File: config.mk
export PLATFORM = asap7
export DESIGN_NAME = et_ctrl_flat
export DESIGN_NICKNAME = d
export VERILOG_FILES = /design/src/rtl/et_ctrl_if.sv /design/src/rtl/et_ctrl.sv /design/src/flat_wrapper.sv
export SDC_FILE = /design/constraint.sdc
export NUM_CORES = 1
export LEC_CHECK = 0
export ABC_CLOCK_PERIOD_IN_PS = 500
export BUFFER_PORTS_ARGS = -buffer_cell BUFx2_ASAP7_75t_R
export CELL_PAD_IN_SITES_DETAIL_PLACEMENT = 0
export CELL_PAD_IN_SITES_GLOBAL_PLACEMENT = 1
export CORE_MARGIN = 1.2
export CORE_UTILIZATION = 45
export CORNER = TC
export CTS_CLUSTER_DIAMETER = 5
export CTS_CLUSTER_SIZE = 24
export DETAILED_ROUTE_END_ITERATION = 6
export GPL_TIMING_DRIVEN = 0
export PLACE_DENSITY = 0.76
export SKIP_LAST_GASP = 1
export SYNTH_ARGS = -nofsm -noshare
export SYNTH_HDL_FRONTEND = slang
export SYNTH_SLANG_ARGS = --single-unit
File: constraint.sdc
# times in ps, capacitances in fF
create_clock -name clk -period 500 [get_ports clk]
set_input_delay 25 -clock clk [delete_from_list [all_inputs] [get_ports clk]]
set_output_delay 25 -clock clk [all_outputs]
set_load 5 [all_outputs]
File: src/rtl/et_ctrl_if.sv
// -----------------------------------------------------------------------------
// et_ctrl_if
// Bundles the signals between the early-termination sequencer and its
// neighbours: request side (start/prec/start_ready), stream side
// (z_in/et_req/z_out/sng_en/rshift/cnt_clr) and result side
// (done_valid/done_ready/res_prec/res_len).
//   slave  : view taken by et_ctrl
//   master : view taken by the requester / testbench
// -----------------------------------------------------------------------------
interface et_ctrl_if #(
    parameter int MAX_P = 8,
    parameter int P_W   = $clog2(MAX_P + 1)
) ();
    logic             start;
    logic [P_W-1:0]   prec;
    logic             start_ready;
    logic             z_in;
    logic             et_req;
    logic             z_out;
    logic             sng_en;
    logic             rshift;
    logic             cnt_clr;
    logic             done_valid;
    logic             done_ready;
    logic [P_W-1:0]   res_prec;
    logic [MAX_P:0]   res_len;

    modport slave (
        input  start, prec, z_in, et_req, done_ready,
        output start_ready, z_out, sng_en, rshift, cnt_clr,
               done_valid, res_prec, res_len
    );

    modport master (
        output start, prec, z_in, et_req, done_ready,
        input  start_ready, z_out, sng_en, rshift, cnt_clr,
               done_valid, res_prec, res_len
    );
endinterface

File: src/rtl/et_ctrl.sv
// -----------------------------------------------------------------------------
// et_ctrl
// Early-termination sequencer for the variable-shift binary counter.
// Accepts a conversion request with a target precision p, clears the counter
// for one cycle, then gates the stochastic stream into it for up to 2^p
// cycles, pulsing rshift at every power-of-two stream length >= 2. Stops at
// 2^p or, on an early-termination request, at the next power-of-two boundary,
// and presents the achieved precision/length on a valid/ready handshake.
//
// Ports
//   clk    : clock
//   rst_n  : asynchronous active-low reset
//   bus    : et_ctrl_if.slave
//            start/prec/start_ready       request handshake
//            z_in/et_req                  stream bit, early-term request
//            z_out/sng_en/rshift/cnt_clr  counter control
//            done_valid/done_ready        result handshake
//            res_prec/res_len             achieved precision j, length 2^j
//
// Build option
//   ET_CTRL_EARLY_TERM_EN : when defined, et_req/et_pend terminate the run at
//                           the next boundary; otherwise every run is 2^p long.
// -----------------------------------------------------------------------------
module et_ctrl #(
    parameter int MAX_P = 8,
    parameter int P_W   = $clog2(MAX_P + 1)
) (
    input  logic       clk,
    input  logic       rst_n,
    et_ctrl_if.slave   bus
);
    typedef enum logic [1:0] {
        S_IDLE = 2'd0,
        S_CLR  = 2'd1,
        S_RUN  = 2'd2,
        S_DONE = 2'd3
    } state_t;

    state_t           r_state;
    state_t           w_state_next;
    logic [P_W-1:0]   r_p;
    logic [MAX_P:0]   r_i;
    logic [P_W-1:0]   r_res_prec;
    logic [MAX_P:0]   r_res_len;

    logic [MAX_P:0]   w_ip1;
    logic [MAX_P:0]   w_pow;
    logic             w_boundary;
    logic [P_W-1:0]   w_j;
    logic             w_et_now;
    logic             w_exit;
    logic [P_W-1:0]   w_prec_clamped;

    // i+1 never exceeds 2^MAX_P, so it fits in MAX_P+1 bits without wrap.
    assign w_ip1 = r_i + {{MAX_P{1'b0}}, 1'b1};

    // w_pow[gi] marks i+1 == 2^gi; at most one bit can be set.
    generate
        for (genvar gi = 0; gi <= MAX_P; gi++) begin : g_pow
            localparam logic [MAX_P:0] L_BIT = {{MAX_P{1'b0}}, 1'b1} << gi;
            assign w_pow[gi] = (w_ip1 == L_BIT);
        end
    endgenerate

    assign w_boundary = |w_pow;

    always_comb begin
        w_j = '0;
        for (int k = 0; k <= MAX_P; k++) begin
            if (w_pow[k]) w_j = P_W'(k);
        end
    end

`ifdef ET_CTRL_EARLY_TERM_EN
    logic r_et_pend;
    // A request in the boundary cycle itself counts without waiting for et_pend.
    assign w_et_now = r_et_pend | bus.et_req;
`else
    assign w_et_now = 1'b0;
`endif

    // i never runs past 2^p-1, so a boundary always has j <= p.
    assign w_exit = (r_state == S_RUN) && w_boundary &&
                    ((w_j == r_p) || w_et_now);

    assign w_prec_clamped = (bus.prec > P_W'(MAX_P)) ? P_W'(MAX_P) : bus.prec;

    // State register
    always_ff @(posedge clk or negedge rst_n) begin
        if (!rst_n) r_state <= S_IDLE;
        else        r_state <= w_state_next;
    end

    // Next-state logic
    always_comb begin
        w_state_next = r_state;
        case (r_state)
            S_IDLE:  if (bus.start)      w_state_next = S_CLR;
            S_CLR:                       w_state_next = S_RUN;
            S_RUN:   if (w_exit)         w_state_next = S_DONE;
            S_DONE:  if (bus.done_ready) w_state_next = S_IDLE;
            default:                     w_state_next = S_IDLE;
        endcase
    end

    // Cycle index, latched precision, results
    always_ff @(posedge clk or negedge rst_n) begin
        if (!rst_n) begin
            r_p        <= '0;
            r_i        <= '0;
            r_res_prec <= '0;
            r_res_len  <= '0;
        end else begin
            if (r_state == S_IDLE && bus.start) begin
                r_p <= w_prec_clamped;
                r_i <= '0;
            end
            if (r_state == S_RUN) begin
                if (w_exit) begin
                    r_res_prec <= w_j;
                    r_res_len  <= w_ip1;   // equals 2^j on a boundary
                end else begin
                    r_i <= w_ip1;
                end
            end
        end
    end

`ifdef ET_CTRL_EARLY_TERM_EN
    always_ff @(posedge clk or negedge rst_n) begin
        if (!rst_n) begin
            r_et_pend <= 1'b0;
        end else if (r_state == S_IDLE && bus.start) begin
            r_et_pend <= 1'b0;
        end else if (r_state == S_RUN && !w_boundary && bus.et_req) begin
            r_et_pend <= 1'b1;
        end
    end
`endif

    // Moore outputs; z_out is the only combinational path from an input.
    assign bus.start_ready = (r_state == S_IDLE);
    assign bus.cnt_clr     = (r_state == S_CLR);
    assign bus.sng_en      = (r_state == S_RUN);
    assign bus.rshift      = (r_state == S_RUN) && w_boundary && (r_i != '0);
    assign bus.z_out       = bus.z_in & bus.sng_en;
    assign bus.done_valid  = (r_state == S_DONE);
    assign bus.res_prec    = r_res_prec;
    assign bus.res_len     = r_res_len;

endmodule
File: src/flat_wrapper.sv
// flat-port wrapper written by rule: the top's interface ports become plain ports
module et_ctrl_flat 
#(
    parameter int MAX_P = 8,
    parameter int P_W   = $clog2(MAX_P + 1)
)
  (clk, rst_n, bus_start, bus_prec, bus_z_in, bus_et_req, bus_done_ready, bus_start_ready, bus_z_out, bus_sng_en, bus_rshift, bus_cnt_clr, bus_done_valid, bus_res_prec, bus_res_len);
  et_ctrl_if #(.MAX_P(MAX_P), .P_W(P_W)) bus_i ();
  input  logic clk;
  input  logic rst_n;
  input wire logic [$bits(bus_i.start)-1:0] bus_start;
  input wire logic [$bits(bus_i.prec)-1:0] bus_prec;
  input wire logic [$bits(bus_i.z_in)-1:0] bus_z_in;
  input wire logic [$bits(bus_i.et_req)-1:0] bus_et_req;
  input wire logic [$bits(bus_i.done_ready)-1:0] bus_done_ready;
  output wire logic [$bits(bus_i.start_ready)-1:0] bus_start_ready;
  output wire logic [$bits(bus_i.z_out)-1:0] bus_z_out;
  output wire logic [$bits(bus_i.sng_en)-1:0] bus_sng_en;
  output wire logic [$bits(bus_i.rshift)-1:0] bus_rshift;
  output wire logic [$bits(bus_i.cnt_clr)-1:0] bus_cnt_clr;
  output wire logic [$bits(bus_i.done_valid)-1:0] bus_done_valid;
  output wire logic [$bits(bus_i.res_prec)-1:0] bus_res_prec;
  output wire logic [$bits(bus_i.res_len)-1:0] bus_res_len;
  assign bus_i.start = bus_start;
  assign bus_i.prec = bus_prec;
  assign bus_i.z_in = bus_z_in;
  assign bus_i.et_req = bus_et_req;
  assign bus_i.done_ready = bus_done_ready;
  assign bus_start_ready = bus_i.start_ready;
  assign bus_z_out = bus_i.z_out;
  assign bus_sng_en = bus_i.sng_en;
  assign bus_rshift = bus_i.rshift;
  assign bus_cnt_clr = bus_i.cnt_clr;
  assign bus_done_valid = bus_i.done_valid;
  assign bus_res_prec = bus_i.res_prec;
  assign bus_res_len = bus_i.res_len;
  et_ctrl #(.MAX_P(MAX_P), .P_W(P_W)) u_core (.clk(clk), .rst_n(rst_n), .bus(bus_i));
endmodule
### After elaboration in Yosys (flattened, before gate mapping)

Cells that the tools add are included.

* $add $sub $neg: 1
* $lt $le $gt $ge: 1
* equal/unequal tests: 16
* muxes and demuxes: 16
* bitwise operators: 1
* reductions and logical operators: 9

Operators by type and width (count)
* $mux 4: 8
* $mux 9: 3
* $add 9x1->9 const B: 1
* $eq 9x1->1 const B: 1
* $eq 9x2->1 const B: 1
* $eq 9x3->1 const B: 1
* $eq 9x4->1 const B: 1
* $eq 9x5->1 const B: 1
* $eq 9x6->1 const B: 1
* $eq 9x7->1 const B: 1
* $eq 9x8->1 const B: 1
* $eq 9x9->1 const B: 1
* $reduce_bool 9->1: 1
* $reduce_or 9->1: 1
* $pmux 2 s4: 1
* $mux 2: 3
* $ne 2x2->1 const B: 3
* $eq 2x2->1 const B: 2
* $eq 4x4->1: 1
* $gt 4x4->1 const B: 1
* $logic_and 1x1->1: 4
* $reduce_and 3->1: 1
* $eq 2x1->1 const B: 1
* $logic_not 2->1: 1
* other kinds (3): 3

* register bits after elaboration: 28
* bits of input ports: 10
* output and inout bits: 19
* word-level logic and storage cells: 49

### Logic depth before layout (Yosys ltp)

Gate-level depths: netlist of the first run.

* word-level depth: 14
* mapped depth: 11
* depth with buffers taken out: 7

### Least setup slack after synthesis of the first run

No wires, ideal clock.

* kind: register to register
* start: register u_core.r_i[0]
* end: register u_core.r_i[5]
* data arrival time: 374.5 ps
* required time: 472.8 ps
* slack: 98.3 ps
* stages on the path, launching flop included: 11
* path buffers: 3
* path through: DFFASRHQNx1 -> BUFx2 -> OR4x1 -> AOI211x1 -> XNOR2x2 -> OR3x1 -> OR5x1 -> BUFx6f -> BUFx12f -> AO21x1 -> OAI22x1

* cells in the longest elaborated chain, start to end: 14

Ends and longest elaborated chain
* start: declaration: line et_ctrl.sv:42 `logic [MAX_P:0] r_i;`
* start signal: assignment: line et_ctrl.sv:123 `r_i <= w_ip1;`
* $add 9x1->9 (*): line et_ctrl.sv:55 `assign w_ip1 = r_i + {{MAX_P{1'b0}}, 1'b1};`
* $eq 9x2->1: line et_ctrl.sv:61 `assign w_pow[gi] = (w_ip1 == L_BIT);`
* $mux 1: line et_ctrl.sv:70 `if (w_pow[k]) w_j = P_W'(k);`
* $mux 4 (7 in a row): line et_ctrl.sv:70
* $eq 4x4->1: line et_ctrl.sv:84 `((w_j == r_p) || w_et_now);`
* $logic_and 1x1->1: line et_ctrl.sv:83 `assign w_exit = (r_state == S_RUN) && w_boundary &&`
* $mux 9 (*): line et_ctrl.sv:119 `if (w_exit) begin`
* $mux 9 (*): line et_ctrl.sv:118 `if (r_state == S_RUN) begin`

Every way passes the cells marked *; elsewhere a longest branch is shown, timed or not.
A chain may end at the register's enable or synchronous reset.

### Final worst setup path of the first run

* start: register u_core.r_i[0]
* end: register u_core.r_i[4]

Same word-level chain as after synthesis.

==> reports/qor.log, run 1 <==
[cts] CTS sink count 28
[cells_and_area] Design Area, Final 32.9 um2
[job] number of max-capacitance violations reported 0
[cts] Clock Root Buffer BUFx2_ASAP7_75t_R
[critical_path] Crit Path Category register to register
[routing] Vias/cell 5.98
[power_and_ir_drop] internal power of the cells 265 uW
[place] GPL Wtd Cong 0.523
[power_and_ir_drop] Pwr per Cell Area 14700 mW/mm2
[routing] M2 wire length 203 um
[critical_path] Arrival @ worst endpoint 472 ps
[routing] routed wl M4 44 um
[sta] transition time of the tightest slew-check pin 126 ps
[synth] synthesized area per cell 0.136 um2
[floorplanning] area of the die 103 um2
[sta] Max Slew Vio Count 0
[routing] average wire per standard cell 1.54 um
[routing] drc violations 0
[place] pre-CTS worst setup slack 70.3 ps
[global_route] via count of the first global-routing pass 1746
[synth] number of standard cells after synthesis 198
[critical_path] launching element type of the critical path register
[cells_and_area] relative area change from synthesis to final layout 22.2%
[place] area post-placement 31.7 um2
[critical_path] biggest cell delay along the critical path 68 ps
[synth] prevailing post-synth register cell DFFASRHQNx1_ASAP7_75t_R
[critical_path] data required time at the worst endpoint 537 ps
[cts] clock tree from TritonCTS built
[cells_and_area] n_diodes 0
[status] run status completed
[cts] Worst-path clk slew 48 ps
[power_and_ir_drop] Reg power frac 25.1%
[critical_path] cells along the critical path BUFx2 -> OR4x1 -> AOI211x1 -> XNOR2x2 -> OR3x1 -> OR5x1 -> BUFx6f -> BUFx12f -> AO21x1 -> OAI22x1
[cells_and_area] fraction of final layout cells with drive strength greater than 1 34.8%
[critical_path] kind of capture point of the worst setup path register
[routing] total detailed-routing wirelength 496 um
[global_route] first-pass GRT wire length 813 um
[place] I/O Buffers 27
[cts] number of setup buffers added after CTS 0
[routing] antenna-violating nets left 0
[global_route] aggregate global-route resource usage 6.23%
[synth] post-synthesis sequential area ratio 39.4%
[synth] number of different library cells in the post-synthesis netlist 29
[sta] final setup slack of the worst path 65.2 ps
[critical_path] Max FO, Critical Path 10
[floorplanning] starting density of the core 46.4%
[critical_path] cell at the slowest stage of the critical path DFFASRHQNx1_ASAP7_75t_R
[synth] #FFs+latches synth 28
[routing] via count of the routed design 1933
[synth] share of flip-flops with an asynchronous set or reset after synthesis 100%
[sta] Final Hold Violating Endpoints 0
[sta] worst clock skew 6.21 ps
[cells_and_area] most common library cell in the layout ignoring fill and taps BUFx2_ASAP7_75t_R
[sta] post-route worst hold slack 0.324 ps
[worst_hold_path] Hold Crit Class input pin to asynchronous set/reset pin
[cells_and_area] number of nets in the finished design 278
[power_and_ir_drop] relative contribution of the clock network to total power 6.8%
[power_and_ir_drop] IR Drop Worst-Case VDD 2.97 mV
[floorplanning] I/O pin cnt 29
[synth] post-synthesis cell area 26.9 um2
[sta] Setup violations, final 0
[synth] number of synthesis warnings 1
[global_route] pin count of the biggest net entering global routing 29
[floorplanning] area of the placeable core 58.0 um2
[cts] CTS Buf Count 3
[cells_and_area] final core utilization 56.7%
[sta] Max-Slew Margin vs Limit 60.5%
[sta] fin crit share 87.0%
[routing] initial detailed-routing violation count 49
[sta] sum of negative setup slack 0 ps
[cts] number of levels the H-tree was split into 1
[cells_and_area] commonest cells after routing, fill and taps aside BUFx2_ASAP7_75t_R, INVx1_ASAP7_75t_R, DFFASRHQNx1_ASAP7_75t_R, TIEHIx1_ASAP7_75t_R, NAND2x1_ASAP7_75t_R
[sta] unrepaired setup endpoints after global routing no
[sta] shortest clock period the worst path allows after layout 435 ps
[cts] clock insertion delay at the later pin of the skew report 53 ps
[critical_path] launching instance or port of the critical path u_core.r_i[0]$_DFF_PN0_
[power_and_ir_drop] leakage power 24.7 nW
[sta] highest achievable clock rate 2300 MHz
[power_and_ir_drop] Combinational Power Share 68.1%
[critical_path] launch point of the worst reg-to-reg path u_core.r_i[0]$_DFF_PN0_
[cells_and_area] number of non-filler instances in the completed layout 323
[place] post-detailed-placement half-perimeter wirelength 365 um
[place] number of cells in the design after placement 308
[power_and_ir_drop] net switching share of the total power 45.1%
[cts] number of buffers on the longest clock path 2
[power_and_ir_drop] post-layout total power 482 uW
[floorplanning] number of placement rows 28
[floorplanning] chip width 10.1 um
[power_and_ir_drop] switching power total 217 uW
[routing] M3 layer wire length in the routed design 235 um
[routing] detailed-routing iteration count for the pre-antenna-repair pass 4
[global_route] total overflow reported by the global router 0
[floorplanning] Die Height 10.1 um
kinds of logic (layout without fill, tap and decap cells):
group,after synthesis,after routing,synth area share (%)
buf+inv,44,86,11.2
flops,28,28,39.4
other cells,1,28,0.163
xor+xnor,12,12,7.15
compound gates,43,43,18.2
simple gates,70,70,23.8
synth_stat cells, drive strengths merged, types with 5 or more instances:
cell        n  area (um2)
AOI21       6       0.700
AO21       14        1.22
OAI22       8        1.17
INV        28        1.22
NAND2      20        1.81
AND2        5       0.437
OR2         8       0.700
XNOR2       8        1.28
NOR2       11       0.962
OR3         5       0.437
DFFASRHQN  28        10.6
BUF        16        1.79
OA21        8       0.816
AND3       11       0.962
final timing paths:
path / end / slack, ps / cells after the start
max: u_core.r_i[4]$_DFF_PN0_ / 65 / 10
min reg2reg: u_core.bus.res_len[3]$_DFFE_PN0P_ / 55 / 1
max in group asynchronous: u_core.r_i[7]$_DFF_PN0_ / 469 / 2
min: u_core.bus.res_len[3]$_DFFE_PN0P_ / 0.3 / 2
min in group clk: u_core.r_p[3]$_DFFE_PN0P_ / 5 / 3
max reg2reg: u_core.r_i[4]$_DFF_PN0_ / 65 / 10
routing by layer:
layer	up-vias	GRT usage, %	share of wire, %
M3	86	12.2	47
M5	0	1.72	2.6
M4	17	1.98	8.9
M1	758	-	-
M2	1072	14.4	41
M7	-	0	0
M6	0	0	0
layout make-up:
cell class                      instances  area (um2)
Buffer                                 16        1.79
Clock buffer                            4       0.394
Fill cell                             363        25.1
Inverter                               28        1.22
Multi-Input combinational cell        125        13.2
Sequential cell                        28        10.6
Tap cell                               56        1.63
Tie cell                               28        1.22
Timing Repair Buffer                   38        2.77
critical path: cells and delay by family, from the launching register on:
kind            cells  cell delay [ps]
xor+xnor            1               45
simple gates        3              138
compound gates      3               77
flops               1               68
buf+inv             3               85
power by group through the flow:
stage | Sequential [mW] | Combinational (mW) | Clock, mW
2_1_floorplan | 0.122 | 0.276 | 0
3_3_place_gp | 0.123 | 0.325 | 0
3_5_place_dp | 0.124 | 0.325 | 0
4_1_cts | 0.122 | 0.330 | 0.0338
5_1_grt | 0.123 | 0.345 | 0.0355
6_report | 0.121 | 0.328 | 0.0327
state kept, by name (all words and copies together) (netlist names):
register,count
u_core.bus.res_prec,4
u_core.r_p,4
u_core.bus.res_len,9
u_core.r_state,2
u_core.r_i,9
repair_timing:
item	4_1_cts	5_1_grt
hold endpoints to repair	35	0
gates resized for setup	0	0
hold buffers	11	0
Note: power is estimated with default switching activity, not from simulation.
==> run 2, diff against run 1 <==
--- a/config.mk
+++ b/config.mk
@@ -9,6 +9,7 @@
 export BUFFER_PORTS_ARGS = -buffer_cell BUFx2_ASAP7_75t_R
 export CELL_PAD_IN_SITES_DETAIL_PLACEMENT = 0
 export CELL_PAD_IN_SITES_GLOBAL_PLACEMENT = 1
+export CORE_ASPECT_RATIO = 1.2
 export CORE_MARGIN = 1.2
 export CORE_UTILIZATION = 45
 export CORNER = TC
==> run 2 against run 1 <==
Fmax increased by 0.62%. Combinational power about the same. First-iteration DRC count decreased by 39%. Routed wire length increased by 0.40%. Sequential share of layout area decreased by 0.11 points. Utilization grew 1.8 points. Critical path depth is the same. Die area rose by 0.15%. Clock skew fell by 0.58 ps. Largest power group unchanged. Highest routed layer unchanged.
==> reports/qor.log, run 2 (synthesized netlist as in run 1, its figures left out) <==
[sta] Final Hold Violating Endpoints 0
[power_and_ir_drop] IR Drop Worst-Case VDD 2.71 mV
[sta] highest achievable clock rate 2310 MHz
[critical_path] launching element type of the critical path register
[cts] CTS sink count 28
[floorplanning] starting density of the core 47.7%
[routing] drc violations 0
[cts] number of levels the H-tree was split into 1
[floorplanning] number of placement rows 30
[power_and_ir_drop] Pwr per Cell Area 14600 mW/mm2
[cells_and_area] n_diodes 0
[floorplanning] Die Height 10.9 um
[cells_and_area] number of nets in the finished design 278
[global_route] first-pass GRT wire length 826 um
[critical_path] Max FO, Critical Path 10
[place] I/O Buffers 27
[sta] sum of negative setup slack 0 ps
[critical_path] biggest cell delay along the critical path 68 ps
[job] number of max-capacitance violations reported 0
[sta] unrepaired setup endpoints after global routing no
[floorplanning] area of the placeable core 56.4 um2
[critical_path] number of cells on the worst reg-to-reg path 10
[global_route] aggregate global-route resource usage 6.14%
[floorplanning] chip width 9.46 um
[cts] clock insertion delay at the later pin of the skew report 53 ps
[cells_and_area] register cell area after layout 10.6 um2
[cells_and_area] number of inserted filler cells in the final layout 345
[sta] fin crit share 86.4%
[floorplanning] area of the die 103 um2
[sta] Max Slew Vio Count 0
[critical_path] worst setup slack for register-to-register paths 68 ps
[routing] M3 layer wire length in the routed design 244 um
[floorplanning] I/O pin cnt 29
[routing] detailed-routing iteration count for the pre-antenna-repair pass 2
[critical_path] kind of capture point of the worst setup path register
[critical_path] r2r endpoint u_core.r_i[2]$_DFF_PN0_
[routing] routed wl M4 35 um
[cts] CTS Buf Count 3
[cts] number of buffers on the longest clock path 2
[sta] transition time of the tightest slew-check pin 125 ps
[sta] shortest clock period the worst path allows after layout 432 ps
[cells_and_area] most common library cell in the layout ignoring fill and taps BUFx2_ASAP7_75t_R
[global_route] via count of the first global-routing pass 1778
[routing] initial detailed-routing violation count 30
[sta] Setup violations, final 0
[place] pre-CTS worst setup slack 72.2 ps
[critical_path] Arrival @ worst endpoint 470 ps
[routing] average wire per standard cell 1.52 um
[place] post-detailed-placement half-perimeter wirelength 369 um
[cts] cells resized by post-CTS repair 0
[power_and_ir_drop] leakage power 24.7 nW
[cts] Worst-path clk slew 49 ps
[cts] Post-CTS Hold Buffers 11
[critical_path] launch point of the worst reg-to-reg path u_core.r_i[0]$_DFF_PN0_
[cts] clock tree from TritonCTS built
[routing] M2 wire length 199 um
[routing] antenna-violating nets left 0
[routing] total detailed-routing wirelength 498 um
[sta] post-route worst hold slack 1.63 ps
[routing] via count of the routed design 1893
[cells_and_area] fraction of final layout cells with drive strength greater than 1 34.8%
[global_route] pin count of the biggest net entering global routing 29
[cts] Clock Root Buffer BUFx2_ASAP7_75t_R
[cts] number of setup buffers added after CTS 0
[worst_hold_path] Hold Crit Class input pin to asynchronous set/reset pin
[critical_path] cells along the critical path BUFx2 -> OR4x1 -> AOI211x1 -> XNOR2x2 -> OR3x1 -> OR5x1 -> BUFx6f -> BUFx12f -> AO21x1 -> OAI22x1
[routing] Vias/cell 5.79
[cells_and_area] relative area change from synthesis to final layout 22.6%
[place] GPL Wtd Cong 0.516
[cells_and_area] commonest cells after routing, fill and taps aside BUFx2_ASAP7_75t_R, INVx1_ASAP7_75t_R, DFFASRHQNx1_ASAP7_75t_R, TIEHIx1_ASAP7_75t_R, NAND2x1_ASAP7_75t_R
[status] run status completed
[global_route] total overflow reported by the global router 0
[sta] Max-Slew Margin vs Limit 60.8%
[sta] final setup slack of the worst path 67.9 ps
[critical_path] Crit Path Category register to register
[critical_path] cell at the slowest stage of the critical path DFFASRHQNx1_ASAP7_75t_R
[cells_and_area] area of the multi-input gates 13.2 um2
[cells_and_area] final core utilization 58.5%
[sta] worst clock skew 5.63 ps
[critical_path] data required time at the worst endpoint 538 ps
run 2: report_power, final:
group	leakage [nW]	internal, mW	switching (mW)
clock network	0.443	0.0130	0.0200
registers	4.66	0.105	0.0168
logic	19.6	0.148	0.180
total	24.7	0.265	0.217
run 2: critical path, delay by kind of cell, from the launching register on:
family | cells | cell delay, ps
buffers and inverters | 3 | 84
xor gates and xnor gates | 1 | 44
AOI/OAI and AO/OA | 3 | 77
and+or+nand+nor | 3 | 138
DFF | 1 | 68
run 2: worst max path at each step:
stage | slack (ps) | end | start
after floorplan | 98 | u_core.r_i[5]$_DFF_PN0_ | u_core.r_i[0]$_DFF_PN0_
after global placement | 72 | u_core.r_i[5]$_DFF_PN0_ | u_core.r_i[0]$_DFF_PN0_
after detailed placement | 72 | u_core.r_i[5]$_DFF_PN0_ | u_core.r_i[0]$_DFF_PN0_
after CTS | 68 | u_core.r_i[3]$_DFF_PN0_ | u_core.r_i[0]$_DFF_PN0_
after global routing | 48 | u_core.r_i[2]$_DFF_PN0_ | u_core.r_i[0]$_DFF_PN0_
final | 68 | u_core.r_i[2]$_DFF_PN0_ | u_core.r_i[0]$_DFF_PN0_
run 2: per-stage QoR:
step	total power, mW	instances	cell area, um2
CTS	0.485	327	33.0
global placement	0.448	312	31.8
global route	0.502	327	33.0
floorplan	0.398	225	28.1
detailed placement	0.449	312	31.8
finish	0.482	327	33.0
run 2: cell type report:
cell class	count	area share, %
plain buffers	16	5.43
clock buffers	4	1.19
inverters	28	3.71
multi-input cells	125	40.1
flip-flops and latches	28	32.2
well taps	60	5.30
tie cells	28	3.71
repair buffers	38	8.39
run 2: metal layers:
| metal | track usage [%] | share of wire (%) |
|---|---|---|
| M2 | 13.6 | 40 |
| M3 | 12.4 | 49 |
| M4 | 1.76 | 7.0 |
| M5 | 2.11 | 3.6 |
| M6 | 0 | 0 |
| M7 | 0 | 0 |
==> run 3, diff against run 2 <==
--- a/config.mk
+++ b/config.mk
@@ -5,19 +5,20 @@
 export SDC_FILE = /design/constraint.sdc
 export NUM_CORES = 1
 export LEC_CHECK = 0
-export ABC_CLOCK_PERIOD_IN_PS = 500
+export ABC_AREA = 1
+export ABC_CLOCK_PERIOD_IN_PS = 388
 export BUFFER_PORTS_ARGS = -buffer_cell BUFx2_ASAP7_75t_R
 export CELL_PAD_IN_SITES_DETAIL_PLACEMENT = 0
 export CELL_PAD_IN_SITES_GLOBAL_PLACEMENT = 1
 export CORE_ASPECT_RATIO = 1.2
 export CORE_MARGIN = 1.2
-export CORE_UTILIZATION = 45
+export CORE_UTILIZATION = 42
 export CORNER = TC
 export CTS_CLUSTER_DIAMETER = 5
 export CTS_CLUSTER_SIZE = 24
 export DETAILED_ROUTE_END_ITERATION = 6
 export GPL_TIMING_DRIVEN = 0
-export PLACE_DENSITY = 0.76
+export PLACE_DENSITY = 0.74
 export SKIP_LAST_GASP = 1
 export SYNTH_ARGS = -nofsm -noshare
 export SYNTH_HDL_FRONTEND = slang
==> constraint.sdc (replaced) <==
# times in ps, capacitances in fF
create_clock -name clk -period 388 [get_ports clk]
set_input_delay 19.4 -clock clk [delete_from_list [all_inputs] [get_ports clk]]
set_output_delay 19.4 -clock clk [all_outputs]
set_load 5 [all_outputs]
==> run 3 against run 2 <==
The flow now finishes with violations (negative setup slack). Sequential share of layout area fell by 7.8 points. Sequential cell count unchanged. Worst hold slack is essentially flat. Design area increased by 32%. Clock skew rose by 0.61 ps. Sequential power down 59%. Register-to-register slack worse by 80 ps. Clock power up 31%. Combinational power decreased by 98%. Non-clock buffer count up 31. Largest cell class unchanged. Highest routed layer unchanged.
==> reports/qor.log, run 3 <==
[status] run status finished, violations left
[status] violations in the final reports negative setup slack
[synth] post-synthesis sequential area ratio 33.4%
[critical_path] Crit Path Category register to output pin
[cts] number of buffers on the longest clock path 2
[routing] initial detailed-routing violation count 13
[sta] final setup slack of the worst path -12.2 ps
[power_and_ir_drop] leakage power 45.8 nW
[cells_and_area] final core utilization 60.2%
[synth] share of flip-flops with an asynchronous set or reset after synthesis 100%
[floorplanning] area of the placeable core 72.4 um2
[synth] #FFs+latches synth 28
[cells_and_area] n_diodes 0
[cells_and_area] number of nets in the finished design 361
[sta] shortest clock period the worst path allows after layout 400 ps
[cells_and_area] commonest cells after routing, fill and taps aside BUFx2_ASAP7_75t_R, INVx1_ASAP7_75t_R, BUFx3_ASAP7_75t_R
[sta] Max-Slew Margin vs Limit 61.7%
[place] post-detailed-placement half-perimeter wirelength 424 um
[cts] Worst-path clk slew 50 ps
[floorplanning] Die Height 11.9 um
[global_route] first-pass GRT wire length 984 um
[routing] Vias/cell 5.15
[global_route] total overflow reported by the global router 0
[power_and_ir_drop] post-layout total power 99.8 uW
[routing] via count of the routed design 2153
[routing] average wire per standard cell 1.38 um
[synth] number of standard cells after synthesis 242
[cts] number of levels the H-tree was split into 1
[job] number of max-capacitance violations reported 0
[routing] routed wl M4 24 um
[cells_and_area] relative area change from synthesis to final layout 37.1%
[sta] fin crit share 103%
[power_and_ir_drop] Pwr per Cell Area 2290 mW/mm2
[synth] number of different library cells in the post-synthesis netlist 27
[global_route] via count of the first global-routing pass 2174
[cts] CTS sink count 28
[place] I/O Buffers 27
[worst_hold_path] Hold Crit Class input pin to register
[global_route] aggregate global-route resource usage 6.09%
[synth] post-synthesis cell area 31.8 um2
[cells_and_area] Design Area, Final 43.6 um2
[critical_path] Arrival @ worst endpoint 381 ps
[floorplanning] area of the die 123 um2
[sta] worst clock skew 6.24 ps
[critical_path] Max FO, Critical Path 6
[critical_path] launching instance or port of the critical path u_core.r_i[1]$_DFF_PN0_
[cells_and_area] most common library cell in the layout ignoring fill and taps BUFx2_ASAP7_75t_R
[floorplanning] I/O pin cnt 29
[critical_path] launching element type of the critical path register
[routing] total detailed-routing wirelength 577 um
[cts] clock insertion delay at the later pin of the skew report 53 ps
[place] GPL Wtd Cong 0.537
[critical_path] kind of capture point of the worst setup path output pin
[synth] most frequent cells after synthesis NAND2x1_ASAP7_75t_R, INVx1_ASAP7_75t_R, DFFASRHQNx1_ASAP7_75t_R, NOR2x1_ASAP7_75t_R, OAI21x1_ASAP7_75t_R
[cts] clock tree from TritonCTS built
[synth] share of the synthesized area in the top cell type 33.4%
[sta] highest achievable clock rate 2500 MHz
[routing] detailed-routing iteration count for the pre-antenna-repair pass 3
[sta] transition time of the tightest slew-check pin 123 ps
[routing] antenna-violating nets left 0
[sta] Final Hold Violating Endpoints 0
[synth] cell with the most instances after synthesis NAND2x1_ASAP7_75t_R
[critical_path] data required time at the worst endpoint 369 ps
[sta] Max Slew Vio Count 0
[power_and_ir_drop] IR Drop Worst-Case VDD 1.10 mV
[cts] CTS Buf Count 3
[routing] M2 wire length 228 um
[sta] unrepaired setup endpoints after global routing yes
[synth] prevailing post-synth register cell DFFASRHQNx1_ASAP7_75t_R
[cts] Clock Root Buffer BUFx2_ASAP7_75t_R
[place] area post-placement 37.1 um2
[global_route] pin count of the biggest net entering global routing 29
[synth] synthesized area per cell 0.131 um2
[cells_and_area] fraction of final layout cells with drive strength greater than 1 41.7%
[synth] area leader, netlist DFFASRHQNx1_ASAP7_75t_R
[routing] M3 layer wire length in the routed design 309 um
[critical_path] launch point of the worst reg-to-reg path u_core.r_i[1]$_DFF_PN0_
[place] pre-CTS worst setup slack -60.0 ps
[synth] number of synthesis warnings 1
[sta] Setup violations, final 23
[synth] Area contributors post-synth DFFASRHQNx1_ASAP7_75t_R, NAND2x1_ASAP7_75t_R, OAI21x1_ASAP7_75t_R
[worst_hold_path] Hold Path Origin bus_start
[floorplanning] number of placement rows 34
[floorplanning] chip width 10.3 um
[cells_and_area] number of inserted filler cells in the final layout 422
[routing] drc violations 0
[floorplanning] starting density of the core 43.9%
-- run 3: kinds of logic after synthesis --
kind of cell | after synthesis | synth area share (%)
buffers and inverters | 50 | 9.13
flip-flops | 28 | 33.4
AND/OR/NAND/NOR | 109 | 36.3
other | 1 | 0.138
XOR/XNOR | 11 | 5.55
AO/OA/AOI/OAI | 43 | 15.5
-- run 3: per-layer routing --
| layer | vias up | global-route usage [%] | share of wire, % |
|---|---|---|---|
| M1 | 925 | - | - |
| M2 | 1154 | 13.3 | 40 |
| M3 | 56 | 13.8 | 54 |
| M4 | 18 | 0.993 | 4.2 |
| M5 | 0 | 1.14 | 2.6 |
| M6 | 0 | 0 | 0 |
| M7 | - | 0 | 0 |
-- run 3: layout make-up --
| type | instances | area (um2) | area share, % |
|---|---|---|---|
| multi-input cells | 163 | 19.7 | 45.2 |
| flip-flops and latches | 28 | 10.6 | 24.4 |
| repair buffers | 77 | 6.66 | 15.3 |
| well taps | 68 | 1.98 | 4.55 |
| inverters | 42 | 1.92 | 4.42 |
| tie cells | 28 | 1.22 | 2.81 |
| plain buffers | 8 | 1.08 | 2.48 |
| clock buffers | 4 | 0.394 | 0.904 |
-- run 3: critical path, cell delays in order (launching register included) --
cell	delay (ps)
DFFASRHQNx1_ASAP7_75t_R	69
BUFx6f_ASAP7_75t_R	26
NOR2x2_ASAP7_75t_R	21
NAND2x2_ASAP7_75t_R	17
NOR2x2_ASAP7_75t_R	18
XOR2x2_ASAP7_75t_R	35
NOR2x2_ASAP7_75t_R	22
NAND3x1_ASAP7_75t_R	18
NAND2x1_ASAP7_75t_R	19
NOR2x1_ASAP7_75t_R	16
AOI21x1_ASAP7_75t_R	17
OA21x2_ASAP7_75t_R	27
BUFx6f_ASAP7_75t_R	19
-- run 3: timing repair --
item                       CTS  global route
pin swaps                   25            24
setup endpoints to repair   23            24
cloned                       1             0
hold endpoints to repair    32             0
hold buffers                11             0
gates resized for setup     13            17
setup buffers               25            13
-- run 3: through the flow --
stage	hold slack [ps]	TNS [ps]	cells
6_report	1.66	-201	418
5_1_grt	0.930	-549	418
4_1_cts	1.12	-359	405
3_5_place_dp	34.8	-1046	364
3_3_place_gp	34.8	-1011	364
2_1_floorplan	-1.76	-319	269
-- run 3: report_power, final --
part | total, mW | switching [mW] | leakage [nW] | internal [mW]
sequential | 0.0492 | 0 | 4.20 | 0.0492
combinational | 0.00752 | 0.00485 | 41.2 | 0.00263
clock | 0.0431 | 0.0264 | 0.443 | 0.0167
-- run 3: worst paths after layout --
check                      slack [ps]  cells after the start                                 to
setup / recovery                  -12                     12                         bus_rshift
hold / removal                      2                      3          u_core.r_p[3]$_DFFE_PN0P_
setup reg to reg                  -12                     16            u_core.r_i[0]$_DFF_PN0_
hold reg to reg                    53                      1  u_core.bus.res_len[5]$_DFFE_PN0P_
max in group asynchronous         350                      3  u_core.bus.res_len[2]$_DFFE_PN0P_
min in group asynchronous           9                      3            u_core.r_i[4]$_DFF_PN0_
